Note: the PDK is modified. The flow below ran on ASAP7 with modified .lib files, in which the cells' delays, pin capacitances and power were randomly rescaled. The results are therefore not those of the original ASAP7. The other PDK files (.lef, .gds, wire RC) are unchanged.

**config.mk**
```make
export PLATFORM = asap7
export DESIGN_NAME = redmule_tile_sequencer
export DESIGN_NICKNAME = d
export VERILOG_FILES = /design/src/rtl/redmule_pkg.sv /design/src/rtl/redmule_seq_counter.sv /design/src/rtl/redmule_tile_sequencer.sv
export SDC_FILE = /design/constraint.sdc
export NUM_CORES = 1
export LEC_CHECK = 0
export BC_NLDM_LIB_FILES = /design/modified/asap7sc7p5t_AO_RVT_FF_nldm_211120.lib /design/modified/asap7sc7p5t_INVBUF_RVT_FF_nldm_220122.lib /design/modified/asap7sc7p5t_OA_RVT_FF_nldm_211120.lib /design/modified/asap7sc7p5t_SIMPLE_RVT_FF_nldm_211120.lib /design/modified/asap7sc7p5t_SEQ_RVT_FF_nldm_220123.lib
export BUFFER_PORTS_ARGS = -buffer_cell BUFx2_ASAP7_75t_R
export CELL_PAD_IN_SITES_DETAIL_PLACEMENT = 0
export CELL_PAD_IN_SITES_GLOBAL_PLACEMENT = 1
export CORE_MARGIN = 1.2
export CORE_UTILIZATION = 30
export CORNER = BC
export DETAILED_ROUTE_END_ITERATION = 16
export HOLD_SLACK_MARGIN = 15.0
export PLACE_DENSITY = 0.64
export SYNTH_ARGS = -nofsm -noshare
export SYNTH_HDL_FRONTEND = slang
export SYNTH_HIERARCHICAL = 1
export SYNTH_MINIMUM_KEEP_SIZE = 0
export SYNTH_SLANG_ARGS = --single-unit
```
**constraint.sdc**
```tcl
# times in ps, capacitances in fF
create_clock -name clk_i -period 450 [get_ports clk_i]
set_input_delay 22.5 -clock clk_i [delete_from_list [all_inputs] [get_ports clk_i]]
set_output_delay 22.5 -clock clk_i [all_outputs]
set_load 2 [all_outputs]
```
**src/rtl/redmule_pkg.sv**
```systemverilog
// Shared types and geometry constants for the RedMulE tile sequencer.
// Engine geometry here sets the full tile sizes that the sequencer reports.
package redmule_pkg;

  localparam int unsigned ARRAY_WIDTH  = 12;
  localparam int unsigned ARRAY_HEIGHT = 4;
  localparam int unsigned PIPE_REGS    = 3;
  localparam int unsigned ITER_W       = 16;
  localparam int unsigned LFT_W        = 8;
  localparam int unsigned N_TILE       = (PIPE_REGS + 1) * ARRAY_HEIGHT;
  localparam int unsigned K_TILE       = N_TILE;

  typedef enum logic [1:0] {
    IDLE,
    ISSUE,
    DONE
  } tile_seq_state_e;

  typedef struct packed {
    logic [ITER_W-1:0] m;
    logic [ITER_W-1:0] n;
    logic [ITER_W-1:0] k;
    logic [LFT_W-1:0]  rows;
    logic [LFT_W-1:0]  cols;
    logic [LFT_W-1:0]  depth;
    logic              first_k;
    logic              last_k;
    logic              last;
  } tile_desc_t;

endpackage

```
**src/rtl/redmule_seq_counter.sv**
```systemverilog
// Wrapping tile-index counter: counts 0..max_i, advancing on en_i.
// wrap_o fires on the advance out of the terminal value and enables the next outer counter.
module redmule_seq_counter #(
  parameter int unsigned ITER_W = 16
) (
  input  logic              clk_i,
  input  logic              rst_ni,
  input  logic              clear_i,
  input  logic              en_i,
  input  logic [ITER_W-1:0] max_i,
  output logic [ITER_W-1:0] cnt_o,
  output logic              is_last_o,
  output logic              wrap_o
);

  logic [ITER_W-1:0] cnt_q, cnt_d;

  assign is_last_o = (cnt_q == max_i);
  assign wrap_o    = en_i && is_last_o;
  assign cnt_o     = cnt_q;

  always_comb begin
    cnt_d = cnt_q;
    if (clear_i) begin
      cnt_d = '0;
    end else if (en_i) begin
      cnt_d = is_last_o ? '0 : cnt_q + 1'b1;
    end
  end

  always_ff @(posedge clk_i) begin
    if (!rst_ni) begin
      cnt_q <= '0;
    end else begin
      cnt_q <= cnt_d;
    end
  end

endmodule

```
**src/rtl/redmule_tile_sequencer.sv**
```systemverilog
// Walks the M x N x K tile space of one GEMM job and issues one descriptor per handshake.
// Optional macro REDMULE_SEQ_PERF_EN builds the backpressure stall counter on perf_stall_o.
module redmule_tile_sequencer
  import redmule_pkg::*;
(
  input  logic              clk_i,
  input  logic              rst_ni,
  input  logic              clear_i,
  input  logic              start_i,
  input  logic [31:0]       cfg_x_iters_i,
  input  logic [31:0]       cfg_w_iters_i,
  input  logic [31:0]       cfg_leftovers_i,
  output logic              tile_valid_o,
  input  logic              tile_ready_i,
  output logic [ITER_W-1:0] tile_m_o,
  output logic [ITER_W-1:0] tile_n_o,
  output logic [ITER_W-1:0] tile_k_o,
  output logic [LFT_W-1:0]  tile_rows_o,
  output logic [LFT_W-1:0]  tile_cols_o,
  output logic [LFT_W-1:0]  tile_depth_o,
  output logic              tile_first_k_o,
  output logic              tile_last_k_o,
  output logic              tile_last_o,
  output logic              busy_o,
  output logic              done_o,
  output logic              err_o,
  output logic [31:0]       perf_stall_o
);

  localparam logic [LFT_W-1:0] ROWS_FULL  = LFT_W'(ARRAY_WIDTH);
  localparam logic [LFT_W-1:0] COLS_FULL  = LFT_W'(N_TILE);
  localparam logic [LFT_W-1:0] DEPTH_FULL = LFT_W'(K_TILE);

  tile_seq_state_e   state_q;
  logic              valid_q, busy_q, done_q, err_q;
  logic [ITER_W-1:0] m_max_q, n_max_q, k_max_q;
  logic [LFT_W-1:0]  m_lft_q, n_lft_q, k_lft_q;

  logic [ITER_W-1:0] cfg_m, cfg_kx, cfg_kw, cfg_n;
  logic [LFT_W-1:0]  cfg_m_lft, cfg_kx_lft, cfg_kw_lft, cfg_n_lft;
  logic              cfg_mismatch, cfg_empty;
  logic              start_acc, hs, cnt_clr;

  logic [ITER_W-1:0] m_cnt, n_cnt, k_cnt;
  logic              m_last, n_last, k_last;
  logic              m_wrap, n_wrap, k_wrap;
  tile_desc_t        desc;

  assign cfg_m      = cfg_x_iters_i[31:16];
  assign cfg_kx     = cfg_x_iters_i[15:0];
  assign cfg_kw     = cfg_w_iters_i[31:16];
  assign cfg_n      = cfg_w_iters_i[15:0];
  assign cfg_m_lft  = cfg_leftovers_i[31:24];
  assign cfg_kx_lft = cfg_leftovers_i[23:16];
  assign cfg_kw_lft = cfg_leftovers_i[15:8];
  assign cfg_n_lft  = cfg_leftovers_i[7:0];

  assign cfg_mismatch = (cfg_kx != cfg_kw) || (cfg_kx_lft != cfg_kw_lft);
  assign cfg_empty    = (cfg_m == '0) || (cfg_n == '0) || (cfg_kx == '0);

  assign start_acc = (state_q == IDLE) && start_i && !clear_i;
  assign hs        = valid_q && tile_ready_i;
  assign cnt_clr   = clear_i || start_acc;

  // Counters hold terminal values (count-1) so compares stay within ITER_W bits
  always_ff @(posedge clk_i) begin
    if (start_acc) begin
      m_max_q <= cfg_m - 1'b1;
      n_max_q <= cfg_n - 1'b1;
      k_max_q <= cfg_kx - 1'b1;
      m_lft_q <= cfg_m_lft;
      n_lft_q <= cfg_n_lft;
      k_lft_q <= cfg_kx_lft;
    end
  end

  redmule_seq_counter #(.ITER_W(ITER_W)) i_k_cnt (
    .clk_i, .rst_ni, .clear_i(cnt_clr), .en_i(hs), .max_i(k_max_q),
    .cnt_o(k_cnt), .is_last_o(k_last), .wrap_o(k_wrap)
  );

  redmule_seq_counter #(.ITER_W(ITER_W)) i_n_cnt (
    .clk_i, .rst_ni, .clear_i(cnt_clr), .en_i(k_wrap), .max_i(n_max_q),
    .cnt_o(n_cnt), .is_last_o(n_last), .wrap_o(n_wrap)
  );

  redmule_seq_counter #(.ITER_W(ITER_W)) i_m_cnt (
    .clk_i, .rst_ni, .clear_i(cnt_clr), .en_i(n_wrap), .max_i(m_max_q),
    .cnt_o(m_cnt), .is_last_o(m_last), .wrap_o(m_wrap)
  );

  // Descriptor is forced to zero whenever no tile is being offered
  always_comb begin
    desc = '0;
    if (valid_q) begin
      desc.m       = m_cnt;
      desc.n       = n_cnt;
      desc.k       = k_cnt;
      desc.rows    = (m_last && (m_lft_q != '0)) ? m_lft_q : ROWS_FULL;
      desc.cols    = (n_last && (n_lft_q != '0)) ? n_lft_q : COLS_FULL;
      desc.depth   = (k_last && (k_lft_q != '0)) ? k_lft_q : DEPTH_FULL;
      desc.first_k = (k_cnt == '0);
      desc.last_k  = k_last;
      desc.last    = m_last && n_last && k_last;
    end
  end

  always_ff @(posedge clk_i) begin
    if (!rst_ni || clear_i) begin
      state_q <= IDLE;
      valid_q <= 1'b0;
      busy_q  <= 1'b0;
      done_q  <= 1'b0;
      err_q   <= 1'b0;
    end else begin
      done_q <= 1'b0;
      err_q  <= 1'b0;
      unique case (state_q)
        IDLE: begin
          if (start_i) begin
            busy_q <= 1'b1;
            if (cfg_mismatch || cfg_empty) begin
              state_q <= DONE;
              done_q  <= 1'b1;
              err_q   <= cfg_mismatch;
            end else begin
              state_q <= ISSUE;
              valid_q <= 1'b1;
            end
          end
        end
        ISSUE: begin
          // The outermost wrap coincides with acceptance of the final descriptor
          if (m_wrap) begin
            state_q <= DONE;
            valid_q <= 1'b0;
            done_q  <= 1'b1;
          end
        end
        DONE: begin
          state_q <= IDLE;
          busy_q  <= 1'b0;
        end
        default: begin
          state_q <= IDLE;
          valid_q <= 1'b0;
          busy_q  <= 1'b0;
        end
      endcase
    end
  end

`ifdef REDMULE_SEQ_PERF_EN
  logic [31:0] stall_q;

  always_ff @(posedge clk_i) begin
    if (!rst_ni || start_acc) begin
      stall_q <= '0;
    end else if (valid_q && !tile_ready_i && (stall_q != 32'hFFFF_FFFF)) begin
      stall_q <= stall_q + 32'd1;
    end
  end

  assign perf_stall_o = stall_q;
`else
  assign perf_stall_o = '0;
`endif

  assign tile_valid_o   = valid_q;
  assign tile_m_o       = desc.m;
  assign tile_n_o       = desc.n;
  assign tile_k_o       = desc.k;
  assign tile_rows_o    = desc.rows;
  assign tile_cols_o    = desc.cols;
  assign tile_depth_o   = desc.depth;
  assign tile_first_k_o = desc.first_k;
  assign tile_last_k_o  = desc.last_k;
  assign tile_last_o    = desc.last;
  assign busy_o         = busy_q;
  assign done_o         = done_q;
  assign err_o          = err_q;

endmodule
```
**asap7_excerpts/config.mk**
```make
# Some lines of asap7/config.mk
# The design's config.mk overrides what is set with ?=.
export DONT_USE_CELLS          = *x1p*_ASAP7* *xp*_ASAP7*
export DONT_USE_CELLS          += SDF* ICG*
export IO_PLACER_H             ?= M4
export IO_PLACER_V             ?= M5
export PLACE_DENSITY ?= 0.60
export MIN_ROUTING_LAYER       ?= M2
export MIN_CLK_ROUTING_LAYER   ?= M4
export MAX_ROUTING_LAYER       ?= M7
```
**asap7_excerpts/tech.lef**
```lef
# Some lines of asap7/lef/asap7_tech_1x_201209.lef
LAYER M2
  TYPE ROUTING ;
  DIRECTION HORIZONTAL ;
  WIDTH 0.018 ;
  PITCH 0.045 0.036 ;
END M2
LAYER M3
  TYPE ROUTING ;
  DIRECTION VERTICAL ;
  PITCH 0.036 ;
  WIDTH 0.018 ;
END M3
LAYER M4
  TYPE ROUTING ;
  DIRECTION HORIZONTAL ;
  PITCH 0.048 ;
  WIDTH 0.024 ;
END M4
LAYER M5
  TYPE ROUTING ;
  DIRECTION VERTICAL ;
  PITCH 0.048 ;
  WIDTH 0.024 ;
END M5
LAYER M6
  TYPE ROUTING ;
  DIRECTION HORIZONTAL ;
  PITCH 0.064 ;
  WIDTH 0.032 ;
END M6
LAYER M7
  TYPE ROUTING ;
  DIRECTION VERTICAL ;
  PITCH 0.064 ;
  WIDTH 0.032 ;
  TYPE ROUTING ;
  DIRECTION VERTICAL ;
END M7
# Some lines of asap7/lef/asap7sc7p5t_28_R_1x_220121a.lef
SITE asap7sc7p5t
  CLASS CORE ;
  SIZE 0.054 BY 0.270 ;
END asap7sc7p5t
```
**asap7_excerpts/setRC.tcl**
```tcl
# Some lines of asap7/setRC.tcl
# Resistance in kohm and capacitance in fF, per um of wire. Final timing uses extracted values instead.
set_layer_rc -layer M2 -resistance 4.62311E-02 -capacitance 1.84542E-01
set_layer_rc -layer M3 -resistance 3.63251E-02 -capacitance 1.53955E-01
set_layer_rc -layer M4 -resistance 2.03083E-02 -capacitance 1.89434E-01
set_layer_rc -layer M5 -resistance 1.93005E-02 -capacitance 1.71593E-01
set_layer_rc -layer M6 -resistance 1.18619E-02 -capacitance 1.76146E-01
set_layer_rc -layer M7 -resistance 1.25311E-02 -capacitance 1.47030E-01
set_wire_rc -signal -resistance 3.23151E-02 -capacitance 1.73323E-01
set_wire_rc -clock -resistance 5.13971E-02 -capacitance 1.44549E-01
```
**asap7_excerpts/modified/cells.lib**
```liberty
/* modified .lib: these are not the original PDK's values */
/* Excerpt of the modified library that the flow read. Cells: for some kinds of gate, the type with
   the most instances after synthesis of run 1. It also covers part of the worst setup path after
   synthesis of run 1. Delay tables are given for some arcs of that path, cut to the rows and
   columns near its slews and loads. Where several tables fit an arc's edges, the slowest sets its
   delay; tables that set no delay on this path are left out. The other tables are samples, cut to
   their first index points. All files have the units and conditions of the first. Everything else
   is left out. */
/* /design/modified/asap7sc7p5t_AO_RVT_FF_nldm_211120.lib (modified) */
library (asap7sc7p5t_AO_RVT_FF_nldm_211120) {
  delay_model : table_lookup;
  capacitive_load_unit (1,ff);
  leakage_power_unit : "1pW";
  time_unit : "1ps";
  voltage_unit : "1V";
  input_threshold_pct_fall : 50;
  input_threshold_pct_rise : 50;
  nom_voltage : 0.77;
  output_threshold_pct_fall : 50;
  output_threshold_pct_rise : 50;
  slew_lower_threshold_pct_fall : 10;
  slew_lower_threshold_pct_rise : 10;
  slew_upper_threshold_pct_fall : 90;
  slew_upper_threshold_pct_rise : 90;
  lu_table_template (delay_template_7x7_x1) {
    variable_1 : input_net_transition;
    variable_2 : total_output_net_capacitance;
  }
  cell (AO21x1_ASAP7_75t_R) {
    area : 0.08748;
    leakage_power () {
      value : 72.1733;
    }
    pin (Y) {
      direction : output;
      function : "(A1 * A2) + (B)";
      timing () {
        related_pin : "A1";
        timing_sense : positive_unate;
        timing_type : combinational;
        cell_rise (delay_template_7x7_x1) {
          index_1 ("5, 10, 20");
          index_2 ("0.72, 1.44, 2.88");
          values ( \
            "10.5827, 12.535, 16.0319", \
            "11.3363, 13.2917, 16.7839", \
            "12.5839, 14.5751, 18.1045" \
          );
        }
      }
    }
    pin (A1) {
      direction : input;
      capacitance : 0.638608;
    }
    pin (A2) {
      direction : input;
      capacitance : 0.653198;
    }
    pin (B) {
      direction : input;
      capacitance : 0.653497;
    }
  }
}
/* /design/modified/asap7sc7p5t_INVBUF_RVT_FF_nldm_220122.lib (modified) */
library (asap7sc7p5t_INVBUF_RVT_FF_nldm_211120) {
  lu_table_template (delay_template_7x7_x1) {
    variable_1 : input_net_transition;
    variable_2 : total_output_net_capacitance;
  }
  cell (BUFx2_ASAP7_75t_R) {
    area : 0.0729;
    leakage_power () {
      value : 84.3692;
    }
    pin (Y) {
      direction : output;
      function : "A";
    }
    pin (A) {
      direction : input;
      capacitance : 0.542419;
    }
  }
  cell (BUFx6f_ASAP7_75t_R) {
    area : 0.1458;
    pin (Y) {
      direction : output;
      function : "A";
      timing () {
        related_pin : "A";
        timing_sense : positive_unate;
        timing_type : combinational;
        cell_fall (delay_template_7x7_x1) {
          index_1 ("10, 20");
          index_2 ("5.76, 11.52");
          values ( \
            "15.2838, 18.0999", \
            "18.4464, 21.2109" \
          );
        }
      }
    }
    pin (A) {
      direction : input;
      capacitance : 1.25317;
    }
  }
  cell (INVx1_ASAP7_75t_R) {
    area : 0.04374;
    leakage_power () {
      value : 28.7023;
    }
    pin (Y) {
      direction : output;
      function : "!A";
    }
    pin (A) {
      direction : input;
      capacitance : 0.512787;
    }
  }
  cell (INVx2_ASAP7_75t_R) {
    area : 0.05832;
    pin (Y) {
      direction : output;
      function : "!A";
      timing () {
        related_pin : "A";
        timing_sense : negative_unate;
        timing_type : combinational;
        cell_fall (delay_template_7x7_x1) {
          index_1 ("10, 20, 40");
          index_2 ("1.44, 2.88");
          values ( \
            "5.42123, 7.46925", \
            "6.817, 9.55028", \
            "8.55513, 12.249" \
          );
        }
      }
    }
    pin (A) {
      direction : input;
      capacitance : 0.990337;
    }
  }
}
/* /design/modified/asap7sc7p5t_OA_RVT_FF_nldm_211120.lib (modified) */
library (asap7sc7p5t_OA_RVT_FF_nldm_211120) {
  lu_table_template (delay_template_7x7_x1) {
    variable_1 : input_net_transition;
    variable_2 : total_output_net_capacitance;
  }
  cell (OA21x2_ASAP7_75t_R) {
    area : 0.10206;
    leakage_power () {
      value : 123.129;
    }
    pin (Y) {
      direction : output;
      function : "(A1 * B) + (A2 * B)";
      timing () {
        related_pin : "A1";
        timing_sense : positive_unate;
        timing_type : combinational;
        cell_rise (delay_template_7x7_x1) {
          index_1 ("5, 10");
          index_2 ("1.44, 2.88");
          values ( \
            "11.8351, 13.75", \
            "12.941, 14.8563" \
          );
        }
      }
    }
    pin (A1) {
      direction : input;
      capacitance : 0.636908;
    }
    pin (A2) {
      direction : input;
      capacitance : 0.667945;
    }
    pin (B) {
      direction : input;
      capacitance : 0.655411;
    }
  }
}
/* /design/modified/asap7sc7p5t_SIMPLE_RVT_FF_nldm_211120.lib (modified) */
library (asap7sc7p5t_SIMPLE_RVT_FF_nldm_250407) {
  lu_table_template (delay_template_7x7) {
    variable_1 : input_net_transition;
    variable_2 : total_output_net_capacitance;
  }
  power_lut_template (power_template_7x7) {
    variable_1 : input_transition_time;
    variable_2 : total_output_net_capacitance;
  }
  cell (AND2x2_ASAP7_75t_R) {
    area : 0.08748;
    cell_leakage_power : 113.323;
    leakage_power () {
      value : 113.323;
    }
    pin (Y) {
      direction : output;
      function : "(A * B)";
    }
    pin (A) {
      direction : input;
      capacitance : 0.458077;
    }
    pin (B) {
      direction : input;
      capacitance : 0.467379;
    }
  }
  cell (AND2x4_ASAP7_75t_R) {
    area : 0.1458;
    pin (Y) {
      direction : output;
      function : "(A * B)";
      timing () {
        related_pin : "A";
        timing_sense : positive_unate;
        timing_type : combinational;
        cell_rise (delay_template_7x7) {
          index_1 ("20, 40");
          index_2 ("2.88, 5.76");
          values ( \
            "22.7278, 26.1213", \
            "26.0052, 29.4647" \
          );
        }
      }
    }
    pin (A) {
      direction : input;
      capacitance : 0.913915;
    }
    pin (B) {
      direction : input;
      capacitance : 0.880713;
    }
  }
  cell (NAND2x1_ASAP7_75t_R) {
    area : 0.08748;
    cell_leakage_power : 54.0369;
    leakage_power () {
      value : 54.0369;
    }
    pin (Y) {
      direction : output;
      function : "(!A) + (!B)";
      timing () {
        related_pin : "B";
        timing_sense : negative_unate;
        timing_type : combinational;
        cell_rise (delay_template_7x7) {
          index_1 ("10, 20");
          index_2 ("0.72, 1.44");
          values ( \
            "9.52072, 12.098", \
            "12.2564, 15.6648" \
          );
        }
      }
    }
    pin (A) {
      direction : input;
      capacitance : 1.10056;
    }
    pin (B) {
      direction : input;
      capacitance : 1.10216;
    }
  }
  cell (NOR2x1_ASAP7_75t_R) {
    area : 0.08748;
    cell_leakage_power : 27.9825;
    leakage_power () {
      value : 27.9825;
    }
    pin (Y) {
      direction : output;
      function : "(!A * !B)";
      timing () {
        related_pin : "B";
        timing_sense : negative_unate;
        timing_type : combinational;
        cell_rise (delay_template_7x7) {
          index_1 ("20, 40");
          index_2 ("1.44, 2.88, 5.76");
          values ( \
            "14.164, 19.4784, 28.3955", \
            "17.9759, 24.9151, 35.8072" \
          );
        }
      }
      internal_power () {
        related_pin : "B";
        rise_power (power_template_7x7) {
          index_1 ("5, 10, 20");
          index_2 ("0.72, 1.44, 2.88");
          values ( \
            "0.419599, 0.429296, 0.437095", \
            "0.408818, 0.41686, 0.427458", \
            "0.406913, 0.410993, 0.417752" \
          );
        }
      }
    }
    pin (A) {
      direction : input;
      capacitance : 1.19838;
    }
    pin (B) {
      direction : input;
      capacitance : 1.21461;
    }
  }
  cell (OR4x1_ASAP7_75t_R) {
    area : 0.10206;
    cell_leakage_power : 39.6083;
    leakage_power () {
      value : 39.6083;
    }
    pin (Y) {
      direction : output;
      function : "(A) + (B) + (C) + (D)";
      timing () {
        related_pin : "C";
        timing_sense : positive_unate;
        timing_type : combinational;
        cell_fall (delay_template_7x7) {
          index_1 ("5, 10");
          index_2 ("1.44, 2.88, 5.76");
          values ( \
            "26.2198, 30.6419, 38.0871", \
            "27.0471, 31.4742, 38.9211" \
          );
        }
      }
    }
    pin (A) {
      direction : input;
      capacitance : 0.558391;
    }
    pin (B) {
      direction : input;
      capacitance : 0.521598;
    }
    pin (C) {
      direction : input;
      capacitance : 0.520484;
    }
    pin (D) {
      direction : input;
      capacitance : 0.535877;
    }
  }
  cell (TIELOx1_ASAP7_75t_R) {
    area : 0.04374;
    cell_leakage_power : 1.16273;
    leakage_power () {
      value : 1.16273;
    }
    pin (L) {
      direction : output;
      function : "0";
    }
  }
  cell (XNOR2x2_ASAP7_75t_R) {
    area : 0.16038;
    cell_leakage_power : 194.5;
    leakage_power () {
      value : 194.5;
    }
    pin (Y) {
      direction : output;
      function : "(A * B) + (!A * !B)";
      timing () {
        related_pin : "A";
        timing_sense : negative_unate;
        timing_type : combinational;
        when : "!B";
        cell_fall (delay_template_7x7) {
          index_1 ("10, 20, 40");
          index_2 ("1.44, 2.88");
          values ( \
            "20.9349, 23.022", \
            "22.8691, 24.947", \
            "25.4944, 27.5727" \
          );
        }
      }
      internal_power () {
        related_pin : "B";
        rise_power (power_template_7x7) {
          index_1 ("5, 10, 20");
          index_2 ("1.44, 2.88, 5.76");
          values ( \
            "0.768756, 0.780888, 0.791184", \
            "0.761412, 0.772818, 0.783744", \
            "0.75696, 0.768594, 0.779622" \
          );
        }
      }
    }
    pin (A) {
      direction : input;
      capacitance : 1.10388;
    }
    pin (B) {
      direction : input;
      capacitance : 1.03463;
    }
  }
}
/* /design/modified/asap7sc7p5t_SEQ_RVT_FF_nldm_220123.lib (modified) */
library (asap7sc7p5t_SEQ_RVT_FF_nldm_220123) {
  lu_table_template (delay_template_7x7) {
    variable_1 : input_net_transition;
    variable_2 : total_output_net_capacitance;
  }
  power_lut_template (passive_power_template_7x1) {
    variable_1 : input_transition_time;
  }
  cell (DFFHQNx1_ASAP7_75t_R) {
    area : 0.2916;
    leakage_power () {
      value : 105.489;
    }
    pin (QN) {
      direction : output;
      function : "IQN";
      timing () {
        related_pin : "CLK";
        timing_sense : non_unate;
        timing_type : rising_edge;
        cell_rise (delay_template_7x7) {
          index_1 ("5, 10");
          index_2 ("2.88, 5.76");
          values ( \
            "47.2115, 57.3309", \
            "48.9201, 59.0623" \
          );
        }
      }
    }
    pin (CLK) {
      direction : input;
      capacitance : 0.459369;
      internal_power () {
        when : "(!D * !QN)";
        fall_power (passive_power_template_7x1) {
          index_1 ("5, 10");
          values ( \
            "0.70074, 0.695084" \
          );
        }
      }
    }
    pin (D) {
      direction : input;
      capacitance : 0.546788;
    }
    ff (IQN,IQNN) {
      clocked_on : "CLK";
      next_state : "!D";
    }
  }
}
```
Results with the modified .lib:
; ---- Word level (Yosys, flattened, before mapping)
; Cells that the tools add are included.
[word_totals]
register_bits = 126
latch_bits = 0
ram_bits = 0
romBits = 0
in_bits = 101
elab_cells = 89
n_memories = 0
[op_classes]
addsub = 6
multipliers = 0
div_mod_pow = 0
magnitude_cmp = 0
eq_ne = 10
shift = 0
n_mux = 21
bitwise = 6
reduce_logical = 32
[ops]
columns = cell, count
row1 = $mux 75, 1
row2 = $logic_not 16->1, 4
row3 = $add 16x1->16 const B, 3
row4 = $eq 16x16->1, 3
row5 = $mux 16, 3
row6 = $sub 16x1->16 const B, 3
row7 = $mux 8, 3
row8 = $reduce_bool 8->1, 3
row9 = $ne 16x16->1, 1
row10 = $logic_and 1x1->1, 11
row11 = $ne 8x8->1, 1
row12 = $mux 1, 7
row13 = $logic_or 1x1->1, 6
row14 = $mux 2, 3
row15 = $not 1->1, 6
row16 = $ne 2x2->1 const B, 2
row17 = $pmux 1 s2, 2
row18 = $pmux 2 s2, 1
row19 = $reduce_and 2->1, 2
row20 = $reduce_and 4->1, 1
row21 = $reduce_or 4->1, 1
row22 = $pmux 1 s3, 1
row23 = $eq 2x1->1 const B, 1
row24 = $eq 2x2->1 const B, 1
row25 = other kinds (4), 5

; ---- Depth between registers and ports, before layout
; Gate-level depths: netlist of run 1.
[logic_depth]
word_depth = 7
depth_mapped = 15
ltp_nobuf = 12

; ---- Hierarchy
; The synthesis of run 1 kept the hierarchy.
[modules_own_cells]
columns = module, instances, cells_per_inst, area_per_inst_um2, seq_area_each_um2
row1 = redmule_tile_sequencer, 1, 564, 67.126, 22.745
row2 = redmule_seq_counter, 3, 116, 15.484, 4.666

; ---- Worst setup path before layout of run 1
; No wires, ideal clock.
[synth_path]
kind = flip-flop to flip-flop
startpoint = register i_k_cnt.cnt_q[9], in the netlist i_k_cnt/cnt_o[9]
endpoint = register i_m_cnt.cnt_q[12], in the netlist i_m_cnt/cnt_o[12]
arrival_ps = 351.9
required_ps = 433.0
setup_slack_ps = 81.1
path_stages_with_launch = 15
path_buffers = 3
synth_period_minus_slack_ps = 368.9
cell_sequence = DFFHQNx1 > XNOR2x2 > OR4x1 > OR5x1 > NOR2x1 > AND2x4 > BUFx2 > AND2x4 > BUFx2 > INVx2 > OR4x1 > BUFx6f > OR4x1 > NAND2x1 > AND3x2
[synth_via]
elab_chain_len = 3
[synth_lines]
columns = item, line_no
row1 = "start, declared", redmule_seq_counter.sv:16  ; logic [ITER_W-1:0] cnt_q, cnt_d;
row2 = "start signal, assigned", redmule_seq_counter.sv:35  ; cnt_q <= cnt_d;
row3 = $eq 16x16->1, redmule_seq_counter.sv:18  ; assign is_last_o = (cnt_q == max_i);
row4 = net k_last, redmule_tile_sequencer.sv:45  ; logic m_last, n_last, k_last;
row5 = $logic_and 1x1->1, redmule_seq_counter.sv:19  ; assign wrap_o = en_i && is_last_o;
row6 = net k_wrap, redmule_tile_sequencer.sv:46  ; logic m_wrap, n_wrap, k_wrap;
row7 = $logic_and 1x1->1, redmule_seq_counter.sv:19
row8 = net n_wrap, redmule_tile_sequencer.sv:46
row9 = "end signal, assigned", redmule_seq_counter.sv:35
row10 = "end, declared", redmule_seq_counter.sv:16
; The timed path passes the listed nets, and every way through them passes these cells.
; A chain may end at the register's enable or synchronous reset.

; ---- Worst setup path in the final report of run 1
[layout_path]
startpoint = register i_k_cnt.cnt_q[9], in the netlist i_k_cnt/cnt_o[9]
endpoint = register i_m_cnt.cnt_q[14], in the netlist i_m_cnt/cnt_o[14]
; Same word-level chain as after synthesis.

; ---- Cells and area after synthesis of run 1, for the excerpt's cell types
[synth_cells_by_type]
columns = lib_cell, count, area_um2
row1 = DFFHQNx1, 126, 36.742
row2 = INVx1, 111, 4.855
row3 = XNOR2x2, 76, 12.189
row4 = NOR2x1, 61, 5.336
row5 = BUFx2, 61, 4.447
row6 = AND2x2, 59, 5.161
row7 = AO21x1, 51, 4.461
row8 = OR4x1, 37, 3.776
row9 = NAND2x1, 37, 3.237
row10 = OA21x2, 32, 3.266
row11 = AND2x4, 24, 3.499
row12 = BUFx6f, 8, 1.166
row13 = INVx2, 3, 0.175
row14 = TIELOx1, 1, 0.044
row15 = other types (19), 225, 25.223
row16 = total, 912, 113.578

; ---- Worst setup path after synthesis of run 1, arc by arc
; No wires, ideal clock.
[synth_launch]
kind = flip-flop to flip-flop
launch_clock_arrival_ps = 0.0
[synth_path_arcs]
columns = lib_cell, pins, edge_in_out, input_slew_ps, load_fF, arc_delay_ps
row1 = DFFHQNx1, CLK -> QN, rise -> rise, 0.0, 4.06, 49.6
row2 = XNOR2x2, A -> Y, rise -> fall, 36.1, 0.54, 23.7
row3 = OR4x1, D -> Y, fall -> fall, 5.5, 0.48, 23.1
row4 = OR5x1, A -> Y, fall -> fall, 8.1, 3.66, 33.9
row5 = NOR2x1, B -> Y, fall -> rise, 24.8, 3.08, 21.4
row6 = AND2x4, B -> Y, rise -> rise, 29.3, 0.54, 23.8
row7 = BUFx2, A -> Y, rise -> rise, 7.4, 5.84, 20.5
row8 = AND2x4, A -> Y, rise -> rise, 20.6, 0.54, 20.1
row9 = BUFx2, A -> Y, rise -> rise, 7.5, 5.84, 20.5
row10 = INVx2, A -> Y, rise -> fall, 20.6, 2.12, 8.2
row11 = OR4x1, A -> Y, fall -> fall, 9.7, 1.69, 24.8
row12 = BUFx6f, A -> Y, fall -> fall, 14.0, 7.07, 17.2
row13 = OR4x1, C -> Y, fall -> fall, 9.7, 1.59, 27.5
row14 = NAND2x1, B -> Y, fall -> rise, 13.9, 0.52, 9.8
row15 = AND3x2, C -> Y, rise -> rise, 16.6, 0.55, 27.8
[synth_path_end]
arrival_ps = 351.9
required_ps = 433.0
setup_slack_ps = 81.1

Results with the modified .lib:
==> summary.txt, run 1 <==
Outcome
  – Status: finished, final reports clean

STA
  – Final setup slack of the worst path: 80.0 ps
  – Worst Clk Skew: approximately 3.4 ps
  – Final hold violations: 0
  – Slew headroom: around two fifths
  – Worst-margin pin slew: about 190 ps
  – Setup-failing EPs final: 0
  – Period utilization: just over 80%
  – RSZ-0062 raised after global routing: no
  – Slew Limit Fails: 0
  – Period minus WS final: ~370 ps
  – Fmax: 2.70 GHz
  – Setup_tns: 0 ps

Synth
  – Post-synth cell types: 33
  – Sequential area share after synthesis: between 30 and 40%
  – Largest family of logic cells by synthesized area: simple AND/OR/NAND/NOR gates
  – Syn_area_per_cell: about 0.12 um^2
  – Adder-Cell Fraction of Synth Area: 0%
  – Syn Inst Count: a little over 900
  – Compound-Gate Fraction of Synth Area: around an eighth
  – Simple-Gate Fraction of Synth Area: 29.5%
  – Synth Warn #: 35
  – Cell Area, Synth: ~110 um^2
  – Async set-reset flop share out of synthesis: 0%
  – #FFs+latches synth: 126
  – Most common flop cell mapped by yosys: DFFHQNx1
  – Xor/xnor cell area share of the yosys netlist: between 10% and 20%

Drt
  – M3 Routed Length: ~1.4 mm
  – DRC viols: 0
  – Vias: 8818
  – Routed Antenna Nets: 0
  – Detailed-route wire length per cell: approximately 1.9 um
  – Drt initial violations: between 90 and 100
  – DR vias/cell: roughly 5.9
  – M4 Wirelength: 170 um
  – M2 wire length: ~1.1 mm
  – Drt total wl: around 2.8 mm
  – First-pass DRT Iterations: 4

Clock network
  – Clock latency on the worst-skew pair: between 60 and 70 ps
  – Post-CTS sizing: 0
  – TritonCTS Buffers: 17
  – Sink Count: between 100 and 150
  – CTS tree: done
  – Clock transition at the registers of the reported paths: between 10 and 15 ps
  – H-tree levels: 4
  – Clock Tree Buf Depth: 2
  – Root Driver: BUFx4

Power
  – Gate power share: roughly a fifth
  – Clock share of power: a little under a third
  – Switching Share: 29.3%
  – Internal power: between 0.7 and 0.8 mW
  – P_sw: 0.298 mW
  – Reg power frac: between 40% and 50%
  – Maximum VDD drop: roughly 2200 uV
  – Pwr Density: 6680 nW/um^2
  – Leakage: roughly 94 nW

Cells and area
  – Layout filler cell count: roughly 1900
  – Fraction of layout cells with a size suffix above 1: 55.4%
  – Fin cells: 1507
  – Final net count: 1453
  – Register area: between 30 and 40 um^2
  – Syn-to-layout area delta: 33.7%
  – Area of the multi-input gates: 65.7 um^2
  – ANT cells: 0

Placed design
  – Port Buffers: ~180
  – Routability congestion estimate: 0.535
  – Pre-CTS setup slack: about 76 ps
  – Placed Cells: roughly 1200
  – DPL Wire Length: ~2.1 mm

Floorplan
  – Core area: roughly 370 um^2
  – Chip height: 21.9 um
  – # IOs: 212
  – Die area: between 400 and 500 um^2
  – Initial Utilization: 30.6%
  – Rows: 71
  – Die width: ~22 um

GRT
  – Total track usage: under 10%
  – First-pass GRT wire length: roughly 4.4 mm
  – Number of global-route vias before repair: 8843
  – Grt ovf: 0
  – Pin count of the biggest net entering global routing: 70

Setup path
  – Arrival time worst endpoint: around 420 ps
  – Setup crit end kind: flip-flop
  – CP Data Required Time: between 500 and 600 ps
  – Setup CP Type: flip-flop to flip-flop
  – Maximum fanout along the worst path: 11
  – Crit path launch type: flip-flop

Worst hold path
  – HP Class: input port to flip-flop

Job
  – Max-cap violations: 0
==> power groups by stage <==
| stage | combinational [mW] | sequential [mW] | clock (mW) |
|---|---|---|---|
| after global routing | 0.215 | 0.490 | 0.346 |
| after detailed placement | 0.157 | 0.500 | 0 |
| after global placement | 0.157 | 0.499 | 0 |
| final | 0.203 | 0.488 | 0.324 |
| after floorplan | 0.127 | 0.496 | 0 |
| after CTS | 0.198 | 0.488 | 0.331 |
==> cell type report <==
type                            instances  area share [%]
Sequential cell                       126            24.2
Clock inverter                         12           0.653
Tie cell                               32           0.922
Tap cell                              142            2.73
Clock buffer                           20            2.56
Multi-Input combinational cell        596            43.3
Inverter                              114            3.31
Timing Repair Buffer                  465            22.3
==> state kept, by name (all words and copies together), names as in the netlist, 8 cells and up <==
register / count
k_max_q: 16
i_m_cnt/cnt_o: 16
m_lft_q: 8
m_max_q: 16
i_k_cnt/cnt_o: 16
n_lft_q: 8
k_lft_q: 8
i_n_cnt/cnt_o: 16
n_max_q: 16
==> per-stage QoR <==
stage	hold slack [ps]	util [%]	cell area, um^2	power, mW
6_report	18.0	40.9	152	1.01
5_1_grt	15.1	40.9	152	1.05
4_1_cts	1.33	40.2	149	1.02
3_5_place_dp	35.2	34.0	126	0.657
3_3_place_gp	35.1	34.0	126	0.656
2_1_floorplan	23.1	-	115	0.623
==> worst max-delay path: stages (launching register included) <==
cell and delay (ps):
DFFHQNx1 54, XNOR2x2 24, OR4x1 25, OR5x1 35, NOR2x1 25, AND2x4 32, AND2x4 27, INVx2 9
OR4x1 43, OR5x1 45, XNOR2x2 20, AND2x4 17
==> placed cells by master, fill, tap and decap left out, types with 4 or more instances in the layout <==
master,instances
BUFx2,462
DFFHQNx1,126
INVx1,112
XNOR2x2,76
NOR2x1,61
AND2x2,58
AO21x1,51
AND3x1,43
OR4x1,37
NAND2x1,36
OA21x2,32
TIELOx1,32
OR3x1,31
AND2x4,25
AOI21x1,24
XOR2x2,24
OAI21x1,21
OR5x1,19
OR2x2,17
BUFx10,16
AND3x2,9
XNOR2x1,8
AND4x1,6
OA22x2,4
INVx4,4
INVx3,4
==> final timing paths <==
| path | from | end | slack, ps | cells after the start |
|---|---|---|---|---|
| worst max-delay path | i_k_cnt/cnt_o[9]$_SDFFE_PP0P_ | i_m_cnt/cnt_o[14]$_SDFFE_PP0P_ | 80 | 11 |
| worst max register to register | i_k_cnt/cnt_o[9]$_SDFFE_PP0P_ | i_m_cnt/cnt_o[14]$_SDFFE_PP0P_ | 80 | 11 |
| worst min register to register | k_max_q[8]$_DFFE_PP_ | k_max_q[8]$_DFFE_PP_ | 37 | 1 |
| worst min-delay path | cfg_x_iters_i[14] | k_max_q[14]$_DFFE_PP_ | 18 | 5 |
==> cell usage after synthesis, drive strengths merged (19+ instances only) <==
cell    count  area share [%]
XOR2       24             3.4
OR4        39             3.5
AOI21      24             2.5
NAND2      39             3.1
OAI21      21             2.2
NOR2       61             4.7
XNOR2      84              12
AND2       83             7.6
INV       114             4.4
OR5        19             2.0
DFFHQN    126              32
BUF        75             5.4
OA21       32             2.9
AO21       51             3.9
AND3       52             4.1
OR3        31             2.4
==> what timing repair did <==
item,in CTS,in global routing
setup buffers,0,0
endpoints found under the hold margin,84,25
setup endpoints to repair,0,0
hold buffers,247,36
==> per-layer routing <==
layer / track usage [%] / part of all wire (%) / up-vias
M7: 0 / 0 / -
M1: - / - / 3777
M6: 0 / 0 / 0
M4: 2.48 / 6.0 / 145
M2: 15.2 / 40 / 4538
M5: 2.76 / 5.5 / 0
M3: 14.4 / 48 / 358
==> cells by family (layout without fill, tap and decap cells) <==
| group | Yosys count | count (layout) |
|---|---|---|
| compound gates | 139 | 139 |
| buf+inv | 189 | 611 |
| simple gates | 349 | 349 |
| xor+xnor | 108 | 108 |
| other cells | 1 | 32 |
| flops | 126 | 126 |
(Power assumes the default switching activity.)
==> run 2, diff against run 1 <==
clock period = 341 ps   (was 450 ps; I/O delays follow)
Results with the modified .lib:
==> summary.txt, run 2 (synthesis gave the netlist of run 1 again) <==
Outcome
  – Status: finished, final reports clean

Setup path
  – Crit path launch type: flip-flop
  – Setup crit end kind: output port
  – Arrival time worst endpoint: a little over 300 ps
  – Setup CP Type: flip-flop to output port
  – R2R Setup Slk: approximately 21 ps
  – Worst r2r src: k_max_q[8]$_DFFE_PP_
  – CP Data Required Time: between 300 and 400 ps
  – Worst setup path start: i_m_cnt/cnt_o[9]$_SDFFE_PP0P_
  – Maximum fanout along the worst path: 6

Clock network
  – Post-CTS Repair Setup Buffers: 0
  – Clock transition at the registers of the reported paths: ~11 ps
  – CTS tree: done
  – H-tree levels: 4
  – Root Driver: BUFx4
  – Clock latency on the worst-skew pair: about 63 ps
  – Sink Count: around 130
  – TritonCTS Buffers: 17
  – Clock Tree Buf Depth: 2

Cells and area
  – Final net count: about 1500
  – Most frequent cells in the layout: 487 x BUFx2, 126 x DFFHQNx1, 113 x INVx1, 76 x XNOR2x2, 61 x NOR2x1
  – Fin cells: ~1600
  – ANT cells: 0
  – Syn-to-layout area delta: 37.1%
  – Fraction of layout cells with a size suffix above 1: around 57%
  – Register area: 36.7 um^2
  – Area of the multi-input gates: roughly 66 um^2
  – Layout filler cell count: 1928
  – Commonest non-fill, non-tap cell in the layout: BUFx2
  – Design area: ~160 um^2

Drt
  – DRC viols: 0
  – Vias: roughly 9000
  – M2 wire length: roughly 1.1 mm
  – M3 Routed Length: between 1 and 1.5 mm
  – Detailed-route wire length per cell: approximately 1.8 um
  – Drt total wl: 2.82 mm
  – Drt initial violations: 135
  – Routed Antenna Nets: 0
  – M4 Wirelength: ~170 um
  – First-pass DRT Iterations: 4
  – DR vias/cell: 5.82

GRT
  – First-pass GRT wire length: roughly 4.3 mm
  – Number of global-route vias before repair: 8868
  – Grt ovf: 0
  – Pin count of the biggest net entering global routing: between 50 and 60
  – Total track usage: 7.02%

Worst hold path
  – HP Class: input port to flip-flop
  – Worst Hold Launch: cfg_leftovers_i[20]

Power
  – Pwr Density: between 8000 and 9000 nW/um^2
  – Power, Total: 1.33 mW
  – Maximum VDD drop: ~2700 uV
  – P_sw: 0.379 mW
  – Clock share of power: about a third
  – Leakage: approximately 98 nW
  – Reg power frac: 48.3%
  – Internal power: roughly 0.96 mW
  – Switching Share: between 20 and 30%
  – Gate power share: approximately a fifth

Placed design
  – Routability congestion estimate: between 0.5 and 0.6
  – DPL Wire Length: between 2 and 2.5 mm
  – DP Area: 128 um^2
  – Placed Cells: 1213
  – Pre-CTS setup slack: 18.1 ps
  – Port Buffers: between 150 and 200

STA
  – RSZ-0062 raised after global routing: no
  – Slew headroom: between 60% and 70%
  – Period utilization: 94.1%
  – Hold slack: ~19 ps
  – Period minus WS final: about 320 ps
  – Setup-failing EPs final: 0
  – Worst Clk Skew: 3.30 ps
  – Worst-margin pin slew: roughly 130 ps
  – Fmax: 3.12 GHz
  – Final setup slack of the worst path: between 20 and 25 ps
  – Slew Limit Fails: 0
  – Final hold violations: 0

Job
  – Max-cap violations: 0

Floorplan
  – Initial Utilization: between 30% and 40%
  – # IOs: approximately 210
  – Die area: roughly 480 um^2
  – Chip height: 21.9 um
  – Core area: ~370 um^2
  – Die width: 21.9 um
  – Rows: 71
[run 2: changes by cell type in the layout (fill, tap and decap cells not counted)]
cell / delta
BUFx8: +2
INVx1: +1
BUFx2: +25
INVx3: -2
BUFx3: +20
INVx5: -3
NAND2x2: +3
INVx2: -1
NAND2x1: -3
INVx4: +1
BUFx6f: +1
[run 2: path summary, 6_finish.rpt]
path / to / depth (start not counted)
hold reg to reg: n_max_q[7]$_DFFE_PP_ / 1
hold / removal: k_lft_q[4]$_DFFE_PP_ / 6
setup / recovery: tile_rows_o[1] / 7
setup reg to reg: i_m_cnt/cnt_o[8]$_SDFFE_PP0P_ / 13
[run 2: layer usage]
metal	part of all wire, %	global-route usage [%]	vias up
M1	-	-	3867
M2	40	14.8	4658
M3	49	14.2	357
M4	6.1	2.82	141
M5	4.8	2.35	0
M6	0	0	0
M7	0	0	-
[run 2: critical path: stages (launching register included)]
cell	delay [ps]
DFFHQNx1	55
XNOR2x2	25
OR4x1	24
OR5x1	36
NOR2x1	35
NAND2x2	29
NOR2x1	14
BUFx2	18
[run 2: power groups by stage]
stage / clock (mW) / sequential (mW) / combinational (mW)
floorplan: 0 / 0.655 / 0.168
global placement: 0 / 0.658 / 0.206
detailed placement: 0 / 0.659 / 0.207
CTS: 0.430 / 0.644 / 0.262
global route: 0.446 / 0.647 / 0.289
finish: 0.419 / 0.644 / 0.272
[run 2: layout make-up]
cell class | instances | area share [%]
well taps | 142 | 2.66
flip-flops and latches | 126 | 23.6
multi-input cells | 596 | 42.3
clock buffers | 22 | 2.72
inverters | 114 | 3.25
clock inverters | 8 | 0.374
repair buffers | 511 | 24.2
tie cells | 32 | 0.899
[run 2: what timing repair did]
item / 4_1_cts / 5_1_grt
hold buffers: 250 / 58
setup endpoints to repair: 0 / 7
hold endpoints to repair: 85 / 33
resized for setup: 0 / 3
[run 2: stage by stage]
stage          setup TNS, ps  utilization [%]
2_1_floorplan          -23.6                -
3_3_place_gp               0             34.5
3_5_place_dp               0             34.5
4_1_cts                    0             40.7
5_1_grt                    0             41.9
6_report                   0             41.9
